--- config.mk ---
export PLATFORM = ihp-sg13g2
export DESIGN_NAME = bmult6x6_ppgen
export DESIGN_NICKNAME = d
export VERILOG_FILES = /design/src/rtl/bmult6x6_pkg.sv /design/src/rtl/bmult6x6_booth_enc.sv /design/src/rtl/bmult6x6_ppgen.sv
export SDC_FILE = /design/constraint.sdc
export NUM_CORES = 1
export LEC_CHECK = 0
export ABC_AREA = 1
export BUFFER_PORTS_ARGS = -buffer_cell sg13g2_buf_2
export CORE_MARGIN = 25
export CORE_UTILIZATION = 28
export DETAILED_ROUTE_END_ITERATION = 10
export GPL_TIMING_DRIVEN = 0
export PLACE_DENSITY = 0.56
export SYNTH_ARGS = -nofsm -noshare
export SYNTH_HDL_FRONTEND = slang
export SYNTH_SLANG_ARGS = --single-unit
--- constraint.sdc ---
create_clock -name clk -period 2 [get_ports clk]
set_clock_uncertainty 0.2 [all_clocks]
set_input_delay 0.4 -clock clk [delete_from_list [all_inputs] [get_ports clk]]
set_output_delay 0.4 -clock clk [all_outputs]
set_load 0.1 [all_outputs]
--- src/rtl/bmult6x6_pkg.sv ---
// Shared definitions for the signed 6x6 radix-4 Booth multiplier slice.
//   COL_H      : bit height of each compressor input column, col0..col11
//   CONST_MASK : weight of the constant ones placed in the columns
//   booth_dig_t: one radix-4 Booth digit {one, two, neg}
package bmult6x6_pkg;

  localparam int COL_H [0:11] = '{2, 1, 3, 2, 4, 3, 4, 3, 2, 2, 1, 1};

  // Sign-extension correction: -(2^6 + 2^8 + 2^10) mod 2^12
  localparam logic [11:0] CONST_MASK = 12'hAC0;

  typedef struct packed {
    logic one;
    logic two;
    logic neg;
  } booth_dig_t;

endpackage

--- src/rtl/bmult6x6_booth_enc.sv ---
// Combinational radix-4 Booth encoder for one digit.
//   a    : signed multiplicand
//   trip : multiplier bits {b[2i+1], b[2i], b[2i-1]}
//   dig  : decoded digit {one, two, neg}
//   pp   : 7-bit partial product, magnitude XORed with neg
//          (the +1 of the two's complement is added as a column bit)
module bmult6x6_booth_enc
  import bmult6x6_pkg::*;
(
  input  logic signed [5:0] a,
  input  logic        [2:0] trip,
  output booth_dig_t        dig,
  output logic        [6:0] pp
);

  logic signed [6:0] a_x;
  logic signed [6:0] mag;

  always_comb begin
    dig.one = trip[1] ^ trip[0];
    dig.two = (trip[2] ^ trip[1]) & ~dig.one;
    dig.neg = trip[2] & ~(trip[1] & trip[0]);
    a_x     = {a[5], a};
    if (dig.one)      mag = a_x;
    else if (dig.two) mag = a_x <<< 1;
    else              mag = '0;
    pp = mag ^ {7{dig.neg}};
  end

endmodule

--- src/rtl/bmult6x6_ppgen.sv ---
// Booth partial-product generator and result collector for the signed 6x6
// bit-heap multiplier. Drives the twelve compressor columns from a
// valid/ready operand port and collects comp_out into a credit-controlled
// show-ahead FIFO after the compressor latency.
//   clk, rst_n          : clock, asynchronous active-low reset
//   in_valid/in_ready   : operand handshake, in_a/in_b signed operands
//   pp_col0..pp_col11   : registered column bits (zero when idle)
//   comp_out            : compressor sum, bits [11:0] used
//   res_valid/res_ready : result handshake, res_prod = (a*b) mod 2^12
//   pp_cnt              : accepted operand pairs, wrapping
module bmult6x6_ppgen
  import bmult6x6_pkg::*;
#(
  parameter int CMP_LAT    = 1,
  parameter int FIFO_DEPTH = 4
) (
  input  logic              clk,
  input  logic              rst_n,
  input  logic              in_valid,
  output logic              in_ready,
  input  logic signed [5:0] in_a,
  input  logic signed [5:0] in_b,
  output logic [1:0]        pp_col0,
  output logic [0:0]        pp_col1,
  output logic [2:0]        pp_col2,
  output logic [1:0]        pp_col3,
  output logic [3:0]        pp_col4,
  output logic [2:0]        pp_col5,
  output logic [3:0]        pp_col6,
  output logic [2:0]        pp_col7,
  output logic [1:0]        pp_col8,
  output logic [1:0]        pp_col9,
  output logic [0:0]        pp_col10,
  output logic [0:0]        pp_col11,
  input  logic [12:0]       comp_out,
  output logic              res_valid,
  input  logic              res_ready,
  output logic [11:0]       res_prod,
  output logic [15:0]       pp_cnt
);

  localparam int PTR_W = (FIFO_DEPTH > 1) ? $clog2(FIFO_DEPTH) : 1;
  localparam int CNT_W = $clog2(FIFO_DEPTH + 1);

  if (FIFO_DEPTH < CMP_LAT + 2) begin : g_depth_check
    $error("FIFO_DEPTH must be at least CMP_LAT+2");
  end

  function automatic logic [PTR_W-1:0] next_ptr(input logic [PTR_W-1:0] p);
    return (p == PTR_W'(FIFO_DEPTH - 1)) ? '0 : p + PTR_W'(1);
  endfunction

  booth_dig_t  dig0, dig1, dig2;
  logic [6:0]  pp0, pp1, pp2;
  logic        accept, push, pop;
  logic [CNT_W-1:0] occ, fifo_cnt;
  logic [PTR_W-1:0] wr_ptr, rd_ptr;
  logic [11:0] mem [FIFO_DEPTH];
  logic [CMP_LAT:0]   tag_p;
  logic [CMP_LAT+1:0] tag_shift;
  logic        unused_bits;

  // Only the neg flags leave the encoders; comp_out[12] is a carry we drop.
  assign unused_bits = ^{dig0.one, dig0.two, dig1.one, dig1.two,
                         dig2.one, dig2.two, comp_out[12]};

  bmult6x6_booth_enc u_enc0 (.a(in_a), .trip({in_b[1:0], 1'b0}), .dig(dig0), .pp(pp0));
  bmult6x6_booth_enc u_enc1 (.a(in_a), .trip(in_b[3:1]),          .dig(dig1), .pp(pp1));
  bmult6x6_booth_enc u_enc2 (.a(in_a), .trip(in_b[5:3]),          .dig(dig2), .pp(pp2));

  assign in_ready  = (occ < CNT_W'(FIFO_DEPTH)) && rst_n;
  assign accept    = in_valid && in_ready;
  assign push      = tag_p[CMP_LAT];
  assign res_valid = (fifo_cnt != '0);
  assign pop       = res_valid && res_ready;
  assign res_prod  = res_valid ? mem[rd_ptr] : '0;
  assign tag_shift = {tag_p, accept};

  // Stage p0: column register; idle cycles present all-zero columns so the
  // compressor sees nothing, constants included.
  always_ff @(posedge clk or negedge rst_n) begin
    if (!rst_n) begin
      {pp_col0, pp_col1, pp_col2, pp_col3, pp_col4, pp_col5,
       pp_col6, pp_col7, pp_col8, pp_col9, pp_col10, pp_col11} <= '0;
    end else if (accept) begin
      pp_col0  <= {dig0.neg, pp0[0]};
      pp_col1  <= pp0[1];
      pp_col2  <= {dig1.neg, pp1[0], pp0[2]};
      pp_col3  <= {pp1[1], pp0[3]};
      pp_col4  <= {dig2.neg, pp2[0], pp1[2], pp0[4]};
      pp_col5  <= {pp2[1], pp1[3], pp0[5]};
      pp_col6  <= {CONST_MASK[6], pp2[2], pp1[4], ~pp0[6]};
      pp_col7  <= {CONST_MASK[7], pp2[3], pp1[5]};
      pp_col8  <= {pp2[4], ~pp1[6]};
      pp_col9  <= {CONST_MASK[9], pp2[5]};
      pp_col10 <= ~pp2[6];
      pp_col11 <= CONST_MASK[11];
    end else begin
      {pp_col0, pp_col1, pp_col2, pp_col3, pp_col4, pp_col5,
       pp_col6, pp_col7, pp_col8, pp_col9, pp_col10, pp_col11} <= '0;
    end
  end

  // Tag pipeline p0..p(CMP_LAT): the last stage marks the edge at which
  // comp_out carries the result of the pair accepted CMP_LAT+1 edges ago.
  always_ff @(posedge clk or negedge rst_n) begin
    if (!rst_n) tag_p <= '0;
    else        tag_p <= tag_shift[CMP_LAT:0];
  end

  // Credit counter, FIFO pointers and accept counter. Credits are taken at
  // accept, so every push has a free slot.
  always_ff @(posedge clk or negedge rst_n) begin
    if (!rst_n) begin
      occ      <= '0;
      fifo_cnt <= '0;
      wr_ptr   <= '0;
      rd_ptr   <= '0;
      pp_cnt   <= '0;
    end else begin
      if (accept && !pop)      occ <= occ + CNT_W'(1);
      else if (!accept && pop) occ <= occ - CNT_W'(1);
      if (push && !pop)        fifo_cnt <= fifo_cnt + CNT_W'(1);
      else if (!push && pop)   fifo_cnt <= fifo_cnt - CNT_W'(1);
      if (push)   wr_ptr <= next_ptr(wr_ptr);
      if (pop)    rd_ptr <= next_ptr(rd_ptr);
      if (accept) pp_cnt <= pp_cnt + 16'd1;
    end
  end

  // FIFO storage holds data only; validity comes from fifo_cnt.
  always_ff @(posedge clk) begin
    if (push) mem[wr_ptr] <= comp_out[11:0];
  end

endmodule

Yosys cells after proc, flatten, opt, wreduce, memory -nomap -nowiden
Memory sizes are Yosys's and may differ from the RTL's.
Index checks and enable logic that the tools add are counted.
Operators by class
  $add $sub $neg: 7
  multipliers: 0
  divide/modulo/power cells: 0
  order comparisons: 1
  eq/ne operators: 2
  shift operators: 0
  muxes and demuxes: 27
  bitwise operators: 23
  reduce and logical (&&, ||, !) cells: 13
Operators with widths (number)
  $mux 7: 6
  $mux 3: 7
  $xor 7x7->7: 3
  $add 16x1->16 const B: 1
  $mux 12: 1
  $mux 2: 6
  $mux 4: 2
  $not 1->1: 8
  $and 1x1->1: 7
  $logic_and 1x1->1: 7
  $add 3x1->3 const B: 2
  $sub 3x1->3 const B: 2
  $mux 1: 5
  $xor 1x1->1: 5
  $add 2x1->2 const B: 2
  $eq 2x2->1 const B: 2
  $reduce_bool 2->1: 2
  $logic_not 1->1: 3
  $lt 3x3->1 const B: 1
  $reduce_bool 3->1: 1
Word-level totals
  bits in registers: 56
  bits in latches: 0
  bits in writable memories: 48
  bits in read-only memories: 0
  input port bits: 29
  output and inout port bits: 58
  logic and storage cells: 92
  memories: 1
Memory list
  mem: words 4, bits a word 12, read ports 1, clocked after memory_dff 0, write ports 1, RTL line bmult6x6_ppgen.sv:58  | logic [11:0] mem [FIFO_DEPTH];

Logic depth before layout (Yosys ltp)
Gate-level depths: netlist (run 1).
  depth after elaboration: 8
  gate-level depth with buffers: 11
  gate-level depth less buffers: 10

By module
A second synthesis (run 1) with hierarchy kept.
Second synthesis, totals
  cell total of the unflattened synthesis: 576
  area total of the unflattened synthesis: 8872.3 um2
Modules (own cells, without submodules)
  bmult6x6_ppgen: times used 1, cells each 441, area an instance 7789.2 um2, seq. area each 4898.9 um2
  bmult6x6_booth_enc: times used 3, cells each 45, area an instance 361.0 um2, seq. area each 0.0 um2

Worst setup path before layout (run 1)
Ideal clock, no wire load.
  kind: register to register
  from: register pp_cnt[1]
  to: register pp_cnt[15]
  setup time: 137 ps
  arrival time: 1628 ps
  data required time: 1663 ps
  slack: 35 ps
  stages on the path, launching flop included: 9
  path buffers: 0
  period minus slack after synthesis: 1965 ps
  cells stage by stage: dfrbpq_1 nand2_1 nor3_1 nand4_1 nor3_2 nand3_1 nor3_2 nand3_1 xnor2_1
On the way
  longest elaborated chain between the ends: 1
Ends and longest elaborated chain
  from (decl): RTL line bmult6x6_ppgen.sv:39  | output logic [15:0] pp_cnt
  from (signal assigned): RTL line bmult6x6_ppgen.sv:127  | if (accept) pp_cnt <= pp_cnt + 16'd1;
  $add 16x1->16: RTL line bmult6x6_ppgen.sv:127
Every way passes these cells.
A chain may end at the register's enable or synchronous reset.

Worst setup path in the final report (run 1)
  from: register rd_ptr[0]
  to: output port res_prod[2]
On the way
  longest elaborated chain between the ends: 2
Ends and longest elaborated chain
  from (decl): RTL line bmult6x6_ppgen.sv:57  | logic [PTR_W-1:0] wr_ptr, rd_ptr;
  from (signal assigned): RTL line bmult6x6_ppgen.sv:126  | if (pop) rd_ptr <= next_ptr(rd_ptr);
  $mem_v2 4x12
  $mux 12: RTL line bmult6x6_ppgen.sv:76  | assign res_prod = res_valid ? mem[rd_ptr] : '0;
  to (decl): RTL line bmult6x6_ppgen.sv:38  | output logic [11:0] res_prod,
Every way passes these cells.

==> summary.log, run 1 <==
qor: power.power.share.sequential 43.2%
qor: sta.fmax 0.531 GHz
qor: placement.port_buffers 79
qor: global_route.use_metal2 11.2%
qor: synthesis.synth_sequential_area_ratio 58.0%
qor: critical_path.crit_required 1400 ps
qor: clocking.max-clock-path-buffers 2
qor: die.die_h 224 um
qor: critical_path.startpoint_type flop
qor: die.num_tap_cells 0
qor: die.area_enclosed_by_the_die_boundary 50000 sq um
qor: power.power.leakage 1220 nW
qor: power.worst_ir_drop_vdd 10.5 mV
qor: power.sw_frac_of_total 33.6%
qor: sta.finalCritPeriodShare 94.1%
qor: detailed_routing.routed_length_on_metal4 161 um
qor: power.fin_total_pwr 8.88 mW
qor: sta.report.final.hold_viol_count 0
qor: critical_path.crit_path_max_cell_delay 220 ps
qor: detailed_routing.wl_per_cell 24.5 um
qor: sta.layout_min_cycle_time 1880 ps
qor: critical_path.cpMaxStageDelayCell sg13g2_dfrbpq_2
qor: global_route.grt_first_pass_wirelength 27000 um
qor: die.design.portCount 87
qor: detailed_routing.dr.pass1.iters 4
qor: placement.placedCellCount 678
qor: sta.whs 66.5 ps
qor: power.clkPwrFrac 20.7%
qor: die.fp.dieW 224 um
qor: critical_path.crit_path_end_kind output port
qor: sta.slew_headroom 89.8%
qor: detailed_routing.num_vias 3815
qor: detailed_routing.vias_per_cell 5.36
qor: global_route.maximum_number_of_pins_on_one_net_before_global_route_repair 17
qor: detailed_routing.routed_wl 17400 um
qor: global_route.grt.metal4_usage 0%
qor: detailed_routing.antenna_violating_nets_post_route 0
qor: synthesis.synth.ff_latch_count 100
qor: sta.worst-slew-pin-transition 255 ps
qor: sta.slew_violations 0
qor: clocking.cts.sinks 100
qor: clocking.tritoncts.num_buffers 17
qor: synthesis.ys_top_cells_by_area sg13g2_dfrbpq_1, sg13g2_o21ai_1, sg13g2_nand2_1
qor: synthesis.synth.cell_area 8450 sq um
qor: final_layout.insertedDiodeCount 0
qor: synthesis.synth_cells 520
qor: hold_path.hold_path.class reg2reg
qor: clocking.root_buffer sg13g2_buf_8
qor: global_route.initial_antenna_violation_count 0
qor: sta.fanout_violations 1
qor: global_route.global_route.peak_usage_layer Metal2
qor: detailed_routing.detail_route.iter0.violations 141
qor: final_layout.area_growth_from_synthesis_to_layout 28.5%
qor: sta.rsz0062_at_grt yes
qor: clocking.tritoncts done
qor: final_layout.number_of_nets_in_the_layout 731
qor: outcome.failed_checks fanout limit
qor: critical_path.timing.critical_path.cells inv_2 -> buf_4 -> buf_2 -> buf_4 -> nand2b_1 -> nand3_1 -> a21oi_1 -> buf_8
qor: final_layout.final_util 36.9%
qor: power.internal_power_consumption 5.89 mW
qor: synthesis.yosys.cell_types.count 23
qor: detailed_routing.wl_metal2 9190 um
qor: power.power_frac_comb 36.1%
qor: placement.globalplace.congestion 0.509
qor: critical_path.criticalPathCategory reg2out
qor: clocking.clock_tree.htree_level_count 4
qor: critical_path.cp_common_cell sg13g2_buf_4
qor: global_route.metal3_usage 8.09%
qor: sta.setup_viol 0
qor: die.initial_core_util 28.7%
qor: synthesis.area_fraction_of_the_dominant_cell_type_after_synthesis 58.0%
qor: power.p_sw 2.99 mW
qor: clocking.clk-insertion-delay-late 300 ps
qor: die.std_cell_rows 45
qor: critical_path.path_buf_inv 5
qor: synthesis.synthesized_area_divided_by_synthesized_cell_count 16.2 sq um
qor: synthesis.number_of_warnings_printed_during_yosys_synthesis 1
qor: outcome.outcome finished with violations
qor: critical_path.critical_path.top_delay_family buffers and inverters
qor: critical_path.crit_path_max_fanout 8
qor: run.drv.max_cap_violation_count 0
qor: global_route.grt_overflow 0
qor: sta.setup_total_negative_slack 0 ps
qor: die.core-area 29400 sq um
qor: placement.half_perimeter_wire_length_after_detailed_placement 13700 um
qor: power.pwr_density_cell 818 nW/um^2
qor: global_route.vias_in_the_first_global_route 4015
qor: detailed_routing.wl_metal3 8090 um
qor: final_layout.final_cells 712
qor: clocking.clk_transition_reported_paths 30 ps
qor: global_route.tot_gr_track_use 4.75%
qor: critical_path.arrival 1280 ps
qor: final_layout.drive_above_1_share 17.7%
qor: synthesis.yosysTopAreaCell sg13g2_dfrbpq_1
qor: detailed_routing.drcViolationCount 0
metal layers:
metal | share of wire, % | up-vias
Metal2 | 53 | 1671
Metal3 | 46 | 38
Metal1 | - | 2106
Metal4 | 0.92 | 0
Metal5 | 0 | -
cell usage in the layout, fill, tap and decap left out, drive strengths merged:
| master | synthesis | layout |
|---|---|---|
| nor2b | 6 | 6 |
| a221oi | 3 | 3 |
| nand3 | 25 | 25 |
| xor2 | 6 | 6 |
| nand2b | 24 | 24 |
| tiehi | 1 | 48 |
| buf | 36 | 169 |
| nand2 | 74 | 74 |
| dfrbpq | 100 | 100 |
| o21ai | 80 | 80 |
| a22oi | 10 | 10 |
| nand4 | 2 | 2 |
| nor3 | 9 | 9 |
| xnor2 | 15 | 15 |
| nor2 | 20 | 20 |
| inv | 61 | 73 |
| nor4 | 1 | 1 |
| a21oi | 47 | 47 |
worst register-to-register path: cells and delay by family (launching register included):
family	cells	stage delay, ps
flops	1	190
simple gates	7	830
buf+inv	3	220
xor+xnor	1	100
sequential cells by signal, indices dropped and copies added (netlist names), 3 cells and up:
| name | count |
|---|---|
| pp_col4 | 4 |
| fifo_cnt | 3 |
| pp_col6 | 3 |
| mem | 48 |
| pp_col2 | 3 |
| pp_col5 | 3 |
| pp_cnt | 16 |
| occ | 3 |
repair_timing:
action,CTS,global route
setup buffers,4,3
hold buffers,0,0
endpoints found under the setup margin,42,17
resized for setup,41,10
pin swaps,4,6
worst paths after layout:
kind	slack, ps	to	from	depth (start not counted)
worst max-delay path	120	res_prod[2]	rd_ptr[0]	8
min in group asynchronous	130	pp_cnt[9]	rst_n	1
worst min-delay path	70	tag_p[1]	tag_p[0]	0
worst max register to register	350	pp_cnt[15]	occ[2]	11
worst min register to register	70	tag_p[1]	tag_p[0]	0
max in group asynchronous	780	pp_col6[0]	rst_n	4
power groups by stage:
| stage | clock (mW) | sequential (mW) | combinational (mW) |
|---|---|---|---|
| floorplan | 0 | 4.10 | 1.90 |
| global placement | 0 | 3.84 | 2.77 |
| detailed placement | 0 | 3.85 | 2.84 |
| CTS | 1.88 | 3.84 | 3.20 |
| global route | 1.95 | 3.89 | 3.46 |
| finish | 1.84 | 3.84 | 3.21 |
metrics by stage:
step	worst slack (ps)	instance area (sq um)
finish	118	10900
global route	-7.01	10900
CTS	3.11	10800
detailed placement	-1120	9740
global placement	-833	9510
floorplan	34.7	8790
kinds of logic after synthesis:
| logic type | Yosys count | share of synthesized area [%] |
|---|---|---|
| xor+xnor | 21 | 3.61 |
| other cells | 1 | 0.0859 |
| compound gates | 140 | 15.4 |
| flops | 100 | 58.0 |
| simple gates | 161 | 15.6 |
| buf+inv | 97 | 7.28 |
Yosys cell counts (all sizes together):
library cell,count
a21oi,47
a221oi,3
a22oi,10
buf,36
dfrbpq,100
inv,61
nand2,74
nand2b,24
nand3,25
nand4,2
nor2,20
nor2b,6
nor3,9
nor4,1
o21ai,80
tiehi,1
xnor2,15
xor2,6
area by class of cell:
class | instances | area (sq um)
timing repair buffer | 117 | 1200
multi-input combinational | 322 | 2980
buffer | 35 | 274
fill | 1898 | 18500
clock buffer | 17 | 749
clock inverter | 12 | 65.3
sequential | 100 | 4900
inverter | 61 | 339
tie | 48 | 348
Note: power is estimated with default switching activity, not from simulation.
==> run 2, diff against run 1 <==
Clock period 2 ns to 2.26 ns, I/O delays scaled along.
==> summary.log, run 2 (synthesis results as in run 1) <==
qor: final_layout.registers.top_by_ff_count mem
qor: detailed_routing.vias_per_cell 5.33
qor: clocking.tritoncts.num_buffers 17
qor: detailed_routing.dr.pass1.iters 4
qor: power.pwr_density_cell 723 nW/um^2
qor: global_route.maximum_number_of_pins_on_one_net_before_global_route_repair 17
qor: global_route.vias_in_the_first_global_route 4017
qor: power.worst_ir_drop_vdd 9.28 mV
qor: die.design.portCount 87
qor: sta.final.setup.worst_slack 150 ps
qor: final_layout.number_of_nets_in_the_layout 730
qor: detailed_routing.wl_per_cell 24.6 um
qor: placement.port_buffers 79
qor: detailed_routing.wl_metal2 9190 um
qor: detailed_routing.antenna_violating_nets_post_route 0
qor: final_layout.fillerInstances 1907
qor: die.initial_core_util 28.7%
qor: sta.layout_min_cycle_time 2110 ps
qor: final_layout.largest_register_ffs 48
qor: final_layout.insertedDiodeCount 0
qor: clocking.max-clock-path-buffers 2
qor: power.clkPwrFrac 20.8%
qor: hold_path.hold_path.class reg2reg
qor: placement.half_perimeter_wire_length_after_detailed_placement 13700 um
qor: power.fin_total_pwr 7.81 mW
qor: final_layout.area_growth_from_synthesis_to_layout 27.9%
qor: outcome.failed_checks fanout limit
qor: clocking.clk-insertion-delay-late 300 ps
qor: die.core-area 29400 sq um
qor: detailed_routing.routed_wl 17500 um
qor: clocking.root_buffer sg13g2_buf_8
qor: die.num_tap_cells 0
qor: sta.finalCritPeriodShare 93.4%
qor: final_layout.drive_above_1_share 16.0%
qor: sta.slew_violations 0
qor: power.sw_frac_of_total 33.6%
qor: power.p_sw 2.63 mW
qor: detailed_routing.drcViolationCount 0
qor: die.area_enclosed_by_the_die_boundary 50000 sq um
qor: detailed_routing.wl_metal3 8110 um
qor: sta.whs 65.6 ps
qor: placement.globalplace.congestion 0.509
qor: clocking.cts.sinks 100
qor: placement.setup_slack_after_placement -913 ps
qor: sta.fmax 0.474 GHz
qor: power.internal_power_consumption 5.19 mW
qor: final_layout.final_design_area_no_fill 10800 sq um
qor: detailed_routing.detail_route.iter0.violations 136
qor: clocking.clock_tree.htree_level_count 4
qor: power.power.leakage 1220 nW
qor: sta.rsz0062_at_grt no
qor: sta.report.final.hold_viol_count 0
qor: power.power.share.sequential 43.3%
qor: placement.place_area 9740 sq um
qor: global_route.tot_gr_track_use 4.74%
qor: power.power_frac_comb 35.9%
qor: sta.setup_viol 0
qor: critical_path.crit_path_end_kind output port
qor: global_route.grt_first_pass_wirelength 26800 um
qor: clocking.tritoncts done
qor: final_layout.mostFrequentLayoutCells sg13g2_dfrbpq_1, sg13g2_o21ai_1, sg13g2_nand2_1, sg13g2_inv_1, sg13g2_buf_2
qor: critical_path.crit_path_max_fanout 8
qor: global_route.grt_overflow 0
qor: clocking.clk_transition_reported_paths 30 ps
qor: critical_path.arrival 1460 ps
qor: detailed_routing.routed_length_on_metal4 154 um
qor: global_route.initial_antenna_violation_count 0
qor: critical_path.startpoint_type flop
qor: final_layout.final_common_cell sg13g2_dfrbpq_1
qor: die.std_cell_rows 45
qor: sta.fanout_violations 1
qor: detailed_routing.num_vias 3791
qor: final_layout.largestRegisters mem x48, pp_cnt x16, pp_col4 x4
qor: sta.slew_headroom 86.3%
qor: critical_path.crit_required 1610 ps
qor: outcome.outcome finished with violations
qor: critical_path.criticalPathCategory reg2out
qor: sta.worst-slew-pin-transition 342 ps
qor: run.drv.max_cap_violation_count 0
qor: clocking.cts_hold_buffers 0
qor: die.die_h 224 um
qor: die.fp.dieW 224 um
run 2: cell count changes in the layout (fill, tap and decap cells not counted), moves of 2 or more:
cell            before  now
sg13g2_buf_1        59   64
sg13g2_buf_4         6    4
sg13g2_buf_2        75   71
sg13g2_a21oi_2       8    5
sg13g2_a21oi_1      39   42
run 2: metal layers:
layer	up-vias	share of wire (%)	track usage (%)
Metal5	-	0	0
Metal4	0	0.88	0
Metal3	31	46	8.14
Metal2	1658	53	11.1
Metal1	2102	-	-
run 2: power groups by stage:
| stage | Sequential, mW | Clock (mW) | Combinational [mW] |
|---|---|---|---|
| after floorplan | 3.62 | 0 | 1.68 |
| after global placement | 3.40 | 0 | 2.45 |
| after detailed placement | 3.40 | 0 | 2.51 |
| after CTS | 3.39 | 1.66 | 2.71 |
| after global routing | 3.43 | 1.72 | 3.03 |
| final | 3.38 | 1.62 | 2.81 |
run 2: what timing repair did:
action | 4_1_cts | 5_1_grt
endpoints found under the setup margin | 20 | 16
setup buffers | 4 | 1
endpoints found under the hold margin | 0 | 0
pin swaps | 4 | 1
resized for setup | 22 | 15
run 2: worst paths after layout:
path,startpoint,to,slack [ps],cells past startpoint
max reg2reg,occ[2],pp_cnt[15],560,11
min reg2reg,tag_p[0],tag_p[1],70,0
min,tag_p[0],tag_p[1],70,0
max,rd_ptr[0],res_prod[6],150,8
min in group asynchronous,rst_n,pp_cnt[9],180,1
max in group asynchronous,rst_n,pp_col6[0],990,4
run 2: worst max-delay path, cell delays in order (launching register included):
cell	delay, ps
sg13g2_dfrbpq_1	160
sg13g2_buf_1	110
sg13g2_inv_1	80
sg13g2_buf_4	130
sg13g2_buf_1	110
sg13g2_buf_1	190
sg13g2_o21ai_1	110
sg13g2_a21oi_1	120
sg13g2_buf_8	140
run 2: through the flow:
stage / setup TNS, ps / std cells / utilization [%]
finish: 0 / 711 / 36.8
global route: 0 / 711 / 36.8
CTS: 0 / 711 / 36.4
detailed placement: -11240 / 678 / 33.1
global placement: -3420 / 646 / 32.3
floorplan: 0 / 567 / -
run 2: layout make-up:
class / count / area, sq um / area share, %
clock buffers: 17 / 749 / 6.94
plain buffers: 36 / 278 / 2.57
multi-input cells: 322 / 2950 / 27.3
flip-flops and latches: 100 / 4900 / 45.3
repair buffers: 115 / 1170 / 10.8
inverters: 61 / 337 / 3.12
clock inverters: 12 / 65.3 / 0.605
tie cells: 48 / 348 / 3.22
==> run 3, diff against run 2 <==
Settings changed: PLACE_DENSITY 0.56 to not set.
==> summary.log, run 3 (synthesis results as in run 1) <==
qor: outcome.outcome finished with violations
qor: outcome.failed_checks fanout limit
qor: critical_path.worstReg2RegStart occ[2]
qor: die.area_enclosed_by_the_die_boundary 50000 sq um
qor: global_route.initial_antenna_violation_count 0
qor: detailed_routing.dr.pass1.iters 4
qor: global_route.vias_in_the_first_global_route 4036
qor: sta.setup_total_negative_slack 0 ps
qor: power.fin_total_pwr 7.89 mW
qor: clocking.max-clock-path-buffers 2
qor: final_layout.number_of_nets_in_the_layout 729
qor: critical_path.crit_required 2240 ps
qor: final_layout.final_util 36.8%
qor: final_layout.registers.top_by_ff_count mem
qor: detailed_routing.num_vias 3828
qor: detailed_routing.antenna_violating_nets_post_route 0
qor: detailed_routing.wl_metal3 8290 um
qor: final_layout.drive_above_1_share 16.6%
qor: final_layout.final_common_cell sg13g2_dfrbpq_1
qor: critical_path.timing.critical_path.cells buf_2 -> buf_4 -> buf_4 -> nand2_2 -> nor2b_2 -> buf_8 -> buf_2 -> nand4_1 -> nor3_2 -> nand3_1 -> nor3_2 -> nand3_1 -> xnor2_1
qor: sta.layout_min_cycle_time 2110 ps
qor: clocking.clock_tree.htree_level_count 4
qor: placement.half_perimeter_wire_length_after_detailed_placement 13900 um
qor: die.num_tap_cells 0
qor: sta.setup_viol 0
qor: critical_path.crit_path_max_fanout 8
qor: placement.port_buffers 79
qor: critical_path.r2r_setup_slack 530 ps
qor: clocking.root_buffer sg13g2_buf_8
qor: final_layout.insertedDiodeCount 0
qor: detailed_routing.routed_length_on_metal4 119 um
qor: die.core-area 29400 sq um
qor: hold_path.holdCritStartpoint tag_p[0]
qor: clocking.tritoncts.num_buffers 17
qor: placement.placedCellCount 677
qor: critical_path.startpoint_type primary input
qor: final_layout.final_cells 710
qor: power.pwr_density_cell 729 nW/um^2
qor: critical_path.setup.worst_path.start rst_n
qor: critical_path.crit_path_end_kind flop
qor: placement.globalplace.congestion 0.512
qor: sta.report.final.hold_viol_count 0
qor: die.die_h 224 um
qor: die.fp.dieW 224 um
qor: critical_path.cpMaxStageDelayCell sg13g2_nor3_2
qor: die.std_cell_rows 45
qor: sta.whs 62.3 ps
qor: critical_path.crit_path_max_cell_delay 170 ps
qor: power.worst_ir_drop_vdd 9.33 mV
qor: sta.worst-slew-pin-transition 306 ps
qor: detailed_routing.detail_route.iter0.violations 107
qor: die.design.portCount 87
qor: sta.finalCritPeriodShare 93.6%
qor: detailed_routing.wl_per_cell 25.1 um
qor: power.power.leakage 1220 nW
qor: sta.slew_headroom 87.8%
qor: detailed_routing.routed_wl 17800 um
qor: sta.slew_violations 0
qor: critical_path.criticalPathCategory in2reg
qor: final_layout.fillerInstances 1876
qor: global_route.tot_gr_track_use 4.80%
qor: final_layout.mostFrequentLayoutCells sg13g2_dfrbpq_1, sg13g2_o21ai_1, sg13g2_nand2_1, sg13g2_inv_1, sg13g2_buf_2
qor: critical_path.arrival 2100 ps
qor: detailed_routing.vias_per_cell 5.39
qor: detailed_routing.wl_metal2 9380 um
qor: die.initial_core_util 28.7%
qor: clocking.tritoncts done
qor: sta.fanout_violations 1
qor: final_layout.area_growth_from_synthesis_to_layout 28.0%
qor: hold_path.hold_path.class reg2reg
qor: detailed_routing.drcViolationCount 0
qor: clocking.clk_transition_reported_paths 30 ps
qor: final_layout.largest_register_ffs 48
qor: clocking.cts.sinks 100
qor: sta.fmax 0.473 GHz
qor: run.drv.max_cap_violation_count 0
qor: global_route.grt_overflow 0
qor: global_route.maximum_number_of_pins_on_one_net_before_global_route_repair 17
qor: global_route.grt_first_pass_wirelength 27200 um
qor: clocking.clk-insertion-delay-late 300 ps
qor: final_layout.largestRegisters mem x48, pp_cnt x16, pp_col4 x4
run 3: area by class of cell:
| class | instances | area, sq um | area share, % |
|---|---|---|---|
| buffer | 36 | 279 | 2.58 |
| clock inverter | 12 | 65.3 | 0.604 |
| timing repair buffer | 114 | 1160 | 10.8 |
| inverter | 61 | 337 | 3.12 |
| clock buffer | 17 | 749 | 6.93 |
| sequential | 100 | 4900 | 45.3 |
| tie | 48 | 348 | 3.22 |
| multi-input combinational | 322 | 2970 | 27.5 |
run 3: worst paths after layout:
path,end,cells after the start
worst min-delay path,tag_p[1],0
worst max register to register,pp_cnt[15],11
min in group asynchronous,rd_ptr[1],1
max in group asynchronous,pp_col3[0],4
worst min register to register,tag_p[1],0
worst max-delay path,pp_cnt[15],13
run 3: repair_timing:
action / 4_1_cts / 5_1_grt
resized for setup: 25 / 17
setup endpoints to repair: 30 / 15
setup buffers: 3 / 2
hold buffers: 0 / 0
pin swaps: 3 / 2
gates cloned: 0 / 0
endpoints found under the hold margin: 0 / 0
run 3: through the flow:
| step | worst slack (ps) | instance area (sq um) |
|---|---|---|
| 6_report | 145 | 10800 |
| 2_1_floorplan | 295 | 8790 |
| 4_1_cts | 2.03 | 10700 |
| 3_5_place_dp | -1000 | 9730 |
| 5_1_grt | -5.51 | 10800 |
| 3_3_place_gp | -622 | 9510 |
run 3: power breakdown:
part / switching [mW] / internal [mW]
Sequential: 0.197 / 3.19
Combinational: 1.92 / 0.946
Clock: 0.551 / 1.08
Total: 2.67 / 5.22
run 3: critical path, delay by kind of cell:
family | cells | cell delay (ps)
XOR/XNOR | 1 | 110
AND/OR/NAND/NOR | 7 | 890
buffers and inverters | 5 | 630
run 3: layer usage:
layer	up-vias	part of all wire, %	GRT usage, %
Metal5	-	0	0
Metal4	0	0.67	0
Metal3	27	47	8.37
Metal2	1702	53	11.1
Metal1	2099	-	-
